[src/rtl/kb_pkg.sv]
// rtl/kb_pkg.sv - shared scan-code constants, move encodings and state types
// Optional feature macro: KB_KEYPAD_EN (numeric keypad digits in digit_of).
package kb_pkg;

    localparam logic [7:0] SC_BREAK = 8'hF0;
    localparam logic [7:0] SC_EXT   = 8'hE0;
    localparam logic [7:0] SC_ENTER = 8'h5A;
    localparam logic [7:0] SC_BKSP  = 8'h66;
    localparam logic [7:0] SC_X     = 8'h22;
    localparam logic [7:0] SC_O     = 8'h44;
    localparam logic [7:0] SC_1     = 8'h16;
    localparam logic [7:0] SC_2     = 8'h1E;
    localparam logic [7:0] SC_3     = 8'h26;
    localparam logic [7:0] SC_4     = 8'h25;
    localparam logic [7:0] SC_5     = 8'h2E;
    localparam logic [7:0] SC_6     = 8'h36;
    localparam logic [7:0] SC_7     = 8'h3D;
    localparam logic [7:0] SC_8     = 8'h3E;
    localparam logic [7:0] SC_9     = 8'h46;

    localparam logic [1:0] MV_NONE = 2'b00;
    localparam logic [1:0] MV_X    = 2'b01;
    localparam logic [1:0] MV_O    = 2'b10;

    typedef enum logic [2:0] {
        ST_COLLECT,
        ST_POS_HI,
        ST_POS_LO,
        ST_MOV_HI,
        ST_MOV_LO
    } seq_state_t;

    typedef enum logic [1:0] {
        DEC_NORMAL,
        DEC_BREAK,
        DEC_EXT
    } dec_state_t;

    // Cell number for a digit make code, 0 when the code is not a digit.
    function automatic logic [3:0] digit_of(input logic [7:0] code);
        logic [3:0] d;
        case (code)
            SC_1:  d = 4'd1;
            SC_2:  d = 4'd2;
            SC_3:  d = 4'd3;
            SC_4:  d = 4'd4;
            SC_5:  d = 4'd5;
            SC_6:  d = 4'd6;
            SC_7:  d = 4'd7;
            SC_8:  d = 4'd8;
            SC_9:  d = 4'd9;
`ifdef KB_KEYPAD_EN
            8'h69: d = 4'd1;
            8'h72: d = 4'd2;
            8'h7A: d = 4'd3;
            8'h6B: d = 4'd4;
            8'h73: d = 4'd5;
            8'h74: d = 4'd6;
            8'h6C: d = 4'd7;
            8'h75: d = 4'd8;
            8'h7D: d = 4'd9;
`endif
            default: d = 4'd0;
        endcase
        return d;
    endfunction

endpackage

[src/rtl/kb_make_decoder.sv]
// rtl/kb_make_decoder.sv - PS/2 set-2 prefix tracker and make-code lookup
// Optional feature macro: KB_KEYPAD_EN (E0 5A keypad Enter acts as Enter).
// Ports: clock, reset (async high); scan_code/scan_code_ready in;
//        one-cycle strobes digit_vld/digit, x_vld, o_vld, bksp_vld, enter_vld out
//        (combinational, same cycle as scan_code_ready).
module kb_make_decoder
    import kb_pkg::*;
(
    input  logic       clock,
    input  logic       reset,
    input  logic [7:0] scan_code,
    input  logic       scan_code_ready,
    output logic       digit_vld,
    output logic [3:0] digit,
    output logic       x_vld,
    output logic       o_vld,
    output logic       bksp_vld,
    output logic       enter_vld
);

    dec_state_t state_q, state_d;

    always_ff @(posedge clock or posedge reset) begin
        if (reset) state_q <= DEC_NORMAL;
        else       state_q <= state_d;
    end

    always_comb begin
        state_d   = state_q;
        digit_vld = 1'b0;
        digit     = 4'd0;
        x_vld     = 1'b0;
        o_vld     = 1'b0;
        bksp_vld  = 1'b0;
        enter_vld = 1'b0;
        if (scan_code_ready) begin
            case (state_q)
                DEC_NORMAL: begin
                    if (scan_code == SC_BREAK) begin
                        state_d = DEC_BREAK;
                    end else if (scan_code == SC_EXT) begin
                        state_d = DEC_EXT;
                    end else begin
                        digit     = digit_of(scan_code);
                        digit_vld = (digit != 4'd0);
                        x_vld     = (scan_code == SC_X);
                        o_vld     = (scan_code == SC_O);
                        bksp_vld  = (scan_code == SC_BKSP);
                        enter_vld = (scan_code == SC_ENTER);
                    end
                end
                // The released key's code carries no information.
                DEC_BREAK: state_d = DEC_NORMAL;
                DEC_EXT: begin
                    if (scan_code == SC_BREAK) begin
                        state_d = DEC_BREAK;
                    end else begin
                        state_d = DEC_NORMAL;
`ifdef KB_KEYPAD_EN
                        enter_vld = (scan_code == SC_ENTER);
`endif
                    end
                end
                default: state_d = DEC_NORMAL;
            endcase
        end
    end

endmodule

[src/rtl/kb_move_sequencer.sv]
// rtl/kb_move_sequencer.sv - keyboard move entry and timed go-strobe replay
// Optional feature macro: KB_KEYPAD_EN (keypad digits and keypad Enter).
// Ports: clock, reset (async high); scan_code, scan_code_ready in;
//        move, pos, go, busy to control/datapath; pend_pos, pend_move for
//        display; reject pulses one cycle when Enter is refused.
module kb_move_sequencer
    import kb_pkg::*;
#(
    parameter int GO_HOLD = 4,
    parameter int GO_GAP  = 4
) (
    input  logic       clock,
    input  logic       reset,
    input  logic [7:0] scan_code,
    input  logic       scan_code_ready,
    output logic [1:0] move,
    output logic [3:0] pos,
    output logic       go,
    output logic       busy,
    output logic [3:0] pend_pos,
    output logic [1:0] pend_move,
    output logic       reject
);

    localparam int CMAX = (GO_HOLD > GO_GAP) ? GO_HOLD : GO_GAP;
    localparam int CW   = $clog2(CMAX) + 1;
    localparam logic [CW-1:0] HOLD_LD = CW'(GO_HOLD - 1);
    localparam logic [CW-1:0] GAP_LD  = CW'(GO_GAP - 1);

    logic       digit_vld, x_vld, o_vld, bksp_vld, enter_vld;
    logic [3:0] digit;

    kb_make_decoder u_dec (
        .clock           (clock),
        .reset           (reset),
        .scan_code       (scan_code),
        .scan_code_ready (scan_code_ready),
        .digit_vld       (digit_vld),
        .digit           (digit),
        .x_vld           (x_vld),
        .o_vld           (o_vld),
        .bksp_vld        (bksp_vld),
        .enter_vld       (enter_vld)
    );

    seq_state_t    state_q, state_d;
    logic [CW-1:0] cnt_q, cnt_d;
    logic [3:0]    pend_pos_d, pos_d;
    logic [1:0]    pend_move_d, move_d;
    logic          go_d, busy_d, reject_d;
    logic          last;

    // Counter is loaded with length-1 on entry; the phase ends when it hits 0.
    assign last = (cnt_q == '0);

    always_comb begin
        state_d     = state_q;
        cnt_d       = cnt_q;
        pend_pos_d  = pend_pos;
        pend_move_d = pend_move;
        reject_d    = 1'b0;
        if (state_q != ST_COLLECT) cnt_d = cnt_q - CW'(1);
        case (state_q)
            ST_COLLECT: begin
                // Only this state accepts edits; replay ignores make codes.
                if (digit_vld) pend_pos_d = digit;
                if (x_vld)     pend_move_d = MV_X;
                if (o_vld)     pend_move_d = MV_O;
                if (bksp_vld) begin
                    if (pend_move != MV_NONE) pend_move_d = MV_NONE;
                    else                      pend_pos_d  = 4'd0;
                end
                if (enter_vld) begin
                    if (pend_pos != 4'd0 && pend_move != MV_NONE) begin
                        state_d = ST_POS_HI;
                        cnt_d   = HOLD_LD;
                    end else begin
                        reject_d = 1'b1;
                    end
                end
            end
            ST_POS_HI: if (last) begin state_d = ST_POS_LO; cnt_d = GAP_LD;  end
            ST_POS_LO: if (last) begin state_d = ST_MOV_HI; cnt_d = HOLD_LD; end
            ST_MOV_HI: if (last) begin state_d = ST_MOV_LO; cnt_d = GAP_LD;  end
            ST_MOV_LO: if (last) begin
                state_d     = ST_COLLECT;
                cnt_d       = '0;
                pend_pos_d  = 4'd0;
                pend_move_d = MV_NONE;
            end
            default: begin
                state_d = ST_COLLECT;
                cnt_d   = '0;
            end
        endcase
    end

    // Outputs are registered from the next state so go rises the cycle after Enter.
    always_comb begin
        go_d   = (state_d == ST_POS_HI) || (state_d == ST_MOV_HI);
        busy_d = (state_d != ST_COLLECT);
        pos_d  = busy_d ? pend_pos : 4'd0;
        move_d = ((state_d == ST_MOV_HI) || (state_d == ST_MOV_LO)) ? pend_move : MV_NONE;
    end

    always_ff @(posedge clock or posedge reset) begin
        if (reset) begin
            state_q   <= ST_COLLECT;
            cnt_q     <= '0;
            pend_pos  <= 4'd0;
            pend_move <= MV_NONE;
            reject    <= 1'b0;
            go        <= 1'b0;
            busy      <= 1'b0;
            pos       <= 4'd0;
            move      <= MV_NONE;
        end else begin
            state_q   <= state_d;
            cnt_q     <= cnt_d;
            pend_pos  <= pend_pos_d;
            pend_move <= pend_move_d;
            reject    <= reject_d;
            go        <= go_d;
            busy      <= busy_d;
            pos       <= pos_d;
            move      <= move_d;
        end
    end

endmodule

[config.mk]
export PLATFORM = asap7
export DESIGN_NAME = kb_move_sequencer
export DESIGN_NICKNAME = d
export VERILOG_FILES = /design/src/rtl/kb_pkg.sv /design/src/rtl/kb_make_decoder.sv /design/src/rtl/kb_move_sequencer.sv
export SDC_FILE = /design/constraint.sdc
export NUM_CORES = 1
export LEC_CHECK = 0
export BUFFER_PORTS_ARGS = -buffer_cell BUFx4_ASAP7_75t_R
export CAP_MARGIN = 20
export CORE_ASPECT_RATIO = 1.25
export CORE_MARGIN = 0.5
export CORE_UTILIZATION = 40
export CORNER = BC
export DETAILED_ROUTE_END_ITERATION = 6
export GPL_TIMING_DRIVEN = 0
export PLACE_DENSITY_LB_ADDON = 0.05
export SLEW_MARGIN = 20
export SYNTH_ARGS = -nofsm -noshare
export SYNTH_HDL_FRONTEND = slang
export SYNTH_SLANG_ARGS = --single-unit
[constraint.sdc]
# times in ps, capacitances in fF
create_clock -name clock -period 267 [get_ports clock]
set_clock_uncertainty 20 [all_clocks]
set_input_delay 53.4 -clock clock [delete_from_list [all_inputs] [get_ports clock]]
set_output_delay 53.4 -clock clock [all_outputs]
set_load 5 [all_outputs]
==> impl_metrics.tcl, run 1 <==
set metrics [dict create \
    final_layout_size_suffix_gt1_share_pct 28.44 \
    leakagePower_nw 14.16 \
    place_hpwl_um 312.7 \
    syn_to_final_growth_pct 24.76 \
    num_vias 1560 \
    first_global_vias 1553 \
    cp_max_fo 8 \
    drv_slew 0 \
    relSlewSlack_pct 59.67 \
    fin_crit_sh_pct 84.76 \
    root_buffer "BUFx2" \
    critPathMaxStageDelay_ps 59 \
    initial_core_util_pct 41.06 \
    ctsHoldBuffers 0 \
    syn_area_um2 21.55 \
    gp_congestion 0.4927 \
    synthCells 170 \
    cp_num_buf_inv 1 \
    min_to "u_dec.state_q[0]" \
    regToRegStartpoint "cnt_q[0]" \
    final_common_cell "INVx1" \
    synthDistinctLibCells 30 \
    grt_remaining_overflow 0 \
    worstSetupPathType "reg2reg" \
    required_ps 277 \
    cts_made_buffers 3 \
    ys_warn_count 1 \
    final_hold_viol_count 0 \
    clk_pin_slew_ps 26 \
    cts_resized 0 \
    post-route-min-period_ps 226.3 \
    drc 0 \
    layout_common_cells "INVx1, BUFx4, DFFASRHQNx1, TIEHIx1, AND3x1" \
    dieArea_um2 69.63 \
    synth_simple_gate_area_share_pct 34.91 \
    synth_comb_area_leader "simple AND/OR/NAND/NOR gates" \
    grt_pass1_wl_um 649 \
    clock_path_buffers 2 \
    ios 26 \
    synth_top_area_share_pct 38.70 \
    setup_violations 0 \
    ys_ff_latch 22 \
    arrival_ps 237 \
    critPathSlowestCell "DFFASRHQNx1" \
    ff2ff_path_depth 7 \
    synth_area_leader_cell "DFFASRHQNx1" \
    portBuffers 24 \
    status "finished clean" \
    cp-end-kind "flip-flop" \
    synth-compound-area-share_pct 15.43 \
    seq_area_frac_synth_pct 38.70 \
    synth_adder_area_share_pct 0.6089 \
    powerDensity_nw_per_um2 22330 \
    vdd_drop_max_v 0.004043 \
    ys_async_sr_fraction_pct 100.0 \
    min_path_cells 2 \
    grt_use_total_pct 7.134 \
    reg2reg_to "pend_pos[3]" \
    firstDrtPassIters 2 \
    ys_top_cells_by_area "DFFASRHQNx1, AND3x1, INVx1, NAND2x1, NOR2x1" \
    htree_levels 1 \
    postRouteAntennaNets 0 \
    setup.worst_path.start "cnt_q[0]" \
    r2r_setup_slack_ps 41 \
    drt_iter0_drc 22 \
    cts_tree "done" \
    place_area_um2 26.67 \
    fin_nets 231 \
    rsz0062_at_grt "false" \
    startpoint_type "flip-flop" \
    synth_xor_area_share_pct 1.488 \
    tightestPinTransition_ps 129.1 \
    path_cells "AND3x1, OA21x2, BUFx6f, AND3x1, OR2x2, OA21x2, AOI22x1" \
    wl_um 370 \
    hold_path_startpoint "scan_code_ready" \
    dieWidth_um 7.564 \
    cts_sinks 22 \
    syn_avg_cell_area_um2 0.1268 \
    holdCritPathClass "in2reg" \
    rows 30 \
    clk-insertion-delay-late_ps 35 \
    fmax_ghz 4.419 \
    grt_max_degree 23 \
    wl_per_cell_um 1.331 \
    fin_tns_setup_ps 0 \
    vias_per_cell 5.612 \
    finish.instance_area_um2 26.89 \
    cts_post_setup_buffers_inserted 0 \
    cp_top_family "simple AND/OR/NAND/NOR gates" \
    antenna_cells 0 \
    coreArea_um2 52.49 \
    cap_violations 0 \
    synth-main-ff-cell "DFFASRHQNx1" \
    die-height_um 9.205 \
]
-- state kept, by name, indices dropped and copies added, names as in the netlist --
| signal | count |
|---|---|
| pend_pos | 4 |
| pos | 4 |
| cnt_q | 3 |
| move | 2 |
| pend_move | 2 |
| state_q | 2 |
| u_dec.state_q | 2 |
| busy | 1 |
| go | 1 |
| reject | 1 |
-- power breakdown --
group,switching (W),internal (W)
clock,0.0000348,0.0000154
sequential,0.0000361,0.000145
combinational,0.000189,0.000180
total,0.000260,0.000340
-- stage by stage --
stage / cells / hold slack (ps) / worst slack [ps] / util [%] / total power (W)
detailed placement: 275 / 21.62 / 21.49 / 50.81 / 0.0005545
finish: 278 / 6.067 / 40.70 / 51.22 / 0.0006003
floorplan: 191 / 18.75 / 36.72 / - / 0.0004808
CTS: 278 / 5.569 / 41.79 / 51.22 / 0.0006039
global placement: 275 / 20.98 / 22.70 / 50.81 / 0.0005500
global route: 278 / 4.153 / 34.75 / 51.22 / 0.0006237
-- synthesized netlist by cell type, types with 2 or more instances --
library cell,n
AND2x2,6
AND2x4,2
AND3x1,18
AND4x1,7
AND5x1,3
AO21x1,10
AOI21x1,2
AOI22x1,3
BUFx2,3
BUFx6f,2
DFFASRHQNx1,22
INVx1,31
NAND2x1,14
NOR2x1,12
NOR3x1,2
OA211x2,3
OA21x2,9
OR2x2,3
OR3x1,3
OR4x1,4
XNOR2x2,2
-- cell families (layout without fill, tap and decap cells) --
group                      after synthesis  count (layout)
and+or+nand+nor                         77              77
other                                    1              22
adders and majority gates                1               1
buffers and inverters                   36              63
AOI/OAI and AO/OA                       31              31
DFF                                     22              22
xor gates and xnor gates                 2               2
-- area by class of cell --
type,instances,area (um2)
Buffer,5,0.5103
Fill cell,292,25.60
Timing Repair Buffer,24,2.449
Clock buffer,3,0.2187
Tap cell,60,1.750
Tie cell,22,0.9623
Sequential cell,22,8.340
Multi-Input combinational cell,111,11.30
Inverter,31,1.356
-- metal layers --
layer	up-vias	global-route usage (%)	part of all wire (%)	wire [um]
M5	0	2.503	2.4	9
M4	11	1.499	4.9	18
M3	54	15.43	54	200
M7	-	0	0	0
M6	0	0	0	0
M2	848	15.12	38	141
M1	647	-	-	-
-- worst max-delay path by stage --
stage,cells after the start,end
3_3_place_gp,7,pend_pos[0]
2_1_floorplan,7,pend_pos[0]
5_1_grt,7,pend_pos[3]
3_5_place_dp,7,pend_pos[0]
4_1_cts,7,pend_pos[3]
6_report,7,pend_pos[3]
(Power assumes the default switching activity.)
==> run 2: changes to the inputs <==
- clock period: 267 -> 220 ps (I/O delays scaled with it)
==> run 2 against run 1 <==
Clock power grew 23%. Total power is 23% higher. Register-to-register slack lost 36 ps. Count of clock-buffer cells in the layout unchanged. Design area increased by 0.92%. Sequential share of layout area fell by 0.28 points. Setup slack got worse by 36 ps.
==> impl_metrics.tcl, run 2 (synthesized netlist as in run 1, its figures left out) <==
set metrics [dict create \
    status "finished clean" \
    leakagePower_nw 14.33 \
    clk_pin_slew_ps 27 \
    initial_core_util_pct 41.06 \
    p_switching_w 0.0003182 \
    cp-end-kind "flip-flop" \
    fin_nets 234 \
    portBuffers 24 \
    vias_per_cell 5.591 \
    first_global_vias 1539 \
    wl_per_cell_um 1.324 \
    dieWidth_um 7.564 \
    layout_common_cells "INVx1, BUFx4, DFFASRHQNx1, TIEHIx1, AND3x1" \
    worstSetupPathType "reg2reg" \
    place_hpwl_um 312 \
    final_common_cell "INVx1" \
    cp_common_cell "OA21x2" \
    wl_um 372 \
    drv_slew 0 \
    clk-insertion-delay-late_ps 35 \
    relSlewSlack_pct 59.81 \
    p_sw_share_pct 43.01 \
    biggestRegsByFlops "pend_pos x4, pos x4, cnt_q x3" \
    setup_violations 0 \
    powerDensity_nw_per_um2 27270 \
    post-route-min-period_ps 215.1 \
    required_ps 221 \
    regToRegStartpoint "state_q[1]" \
    p_comb_share_pct 62.7 \
    syn_to_final_growth_pct 25.91 \
    vdd_drop_max_v 0.003510 \
    drt_iter0_drc 10 \
    dieArea_um2 69.63 \
    firstDrtPassIters 2 \
    pre_cts_ws_ps -9.666 \
    grt_use_total_pct 6.860 \
    grt_remaining_overflow 0 \
    fin_crit_sh_pct 97.79 \
    nFillCells 306 \
    gp_congestion 0.4905 \
    root_buffer "BUFx2" \
    fmax_ghz 4.648 \
    multiInputGateArea_um2 11.30 \
    cts_tree "done" \
    die-height_um 9.205 \
    worst_slack_ps 4.864 \
    setup.worst_path.start "state_q[1]" \
    cp_num_buf_inv 1 \
    arrival_ps 216 \
    hold_path_startpoint "scan_code_ready" \
    drc 0 \
    antenna_cells 0 \
    num_vias 1571 \
    finalNonFillerCells 281 \
    tightestPinTransition_ps 128.6 \
    critPathSlowestCell "DFFASRHQNx1" \
    p_int_w 0.0004216 \
    cp_max_fo 9 \
    rows 30 \
    startpoint_type "flip-flop" \
    final_layout_size_suffix_gt1_share_pct 29.41 \
    placed_cells 275 \
    seqPwrFrac_pct 28.9 \
    grt_pass1_wl_um 621 \
    fin_tns_setup_ps 0 \
    power_w 0.0007398 \
    cp_top_family "simple AND/OR/NAND/NOR gates" \
    grt_max_degree 23 \
    htree_levels 1 \
    cts_made_buffers 3 \
    critPathMaxStageDelay_ps 54 \
    postRouteAntennaNets 0 \
    clock_path_buffers 2 \
    timing.hold.ws_ps 8.249 \
    cts_resized 0 \
    rsz0062_at_grt "false" \
    ios 26 \
    coreArea_um2 52.49 \
    pwr-share-clk_pct 8.4 \
    final_hold_viol_count 0 \
    cap_violations 0 \
    cts_sinks 22 \
    path_cells "AND2x2, OA21x2, BUFx6f, AND3x1, OR2x2, OA21x2, AOI22x1" \
    seqCellArea_um2 8.340 \
    holdCritPathClass "in2reg" \
]
run 2: cell types whose count changed in the layout (fill, tap and decap cells not counted):
cell,before,now
BUFx3,0,2
BUFx2,6,7
run 2: path summary, 6_finish.rpt:
check                                   endpoint  slack (ps)  cells past startpoint
min in group asynchronous                move[1]          22                      2
worst min-delay path            u_dec.state_q[0]           8                      3
max in group asynchronous           pend_move[1]         136                      2
worst min register to register  u_dec.state_q[0]          22                      1
worst max-delay path                 pend_pos[3]           5                      7
worst max register to register       pend_pos[3]           5                      7
run 2: area by class of cell:
class | instances | share of cell area (%)
multi-input combinational | 111 | 41.64
inverter | 31 | 4.997
buffer | 5 | 1.881
clock buffer | 3 | 0.8060
sequential | 22 | 30.74
tap | 60 | 6.448
tie | 22 | 3.546
timing repair buffer | 27 | 9.941
run 2: repair_timing:
item                                    CTS  global route
setup buffers                             1             1
gates cloned                              0             0
hold buffers                              1             0
endpoints found under the hold margin     1             0
endpoints found under the setup margin    4             1
run 2: stage by stage:
stage	utilization, %	cell area [um2]
after floorplan	-	22.47
after global placement	50.81	26.67
after detailed placement	50.81	26.67
after CTS	51.53	27.05
after global routing	51.69	27.13
final	51.69	27.13
run 2: worst min-delay path: stages:
cell and delay, ps:
BUFx2 10, BUFx4 18, OAI22x1 6
run 2: metal layers:
layer / vias up / wire, um / GRT usage (%) / share of wire (%)
M1: 653 / - / - / -
M2: 847 / 131 / 13.26 / 35
M3: 61 / 213 / 16.19 / 57
M4: 10 / 19 / 1.319 / 5.1
M5: 0 / 8 / 2.076 / 2.2
M6: 0 / 0 / 0 / 0
M7: - / 0 / 0 / 0
run 2: power groups by stage:
stage	Clock (W)	Sequential [W]	Combinational, W
after global routing	0.0000658	0.000218	0.000482
final	0.0000618	0.000214	0.000464
after floorplan	0	0.000218	0.000365
after global placement	0	0.000223	0.000445
after CTS	0.0000628	0.000215	0.000460
after detailed placement	0	0.000224	0.000448
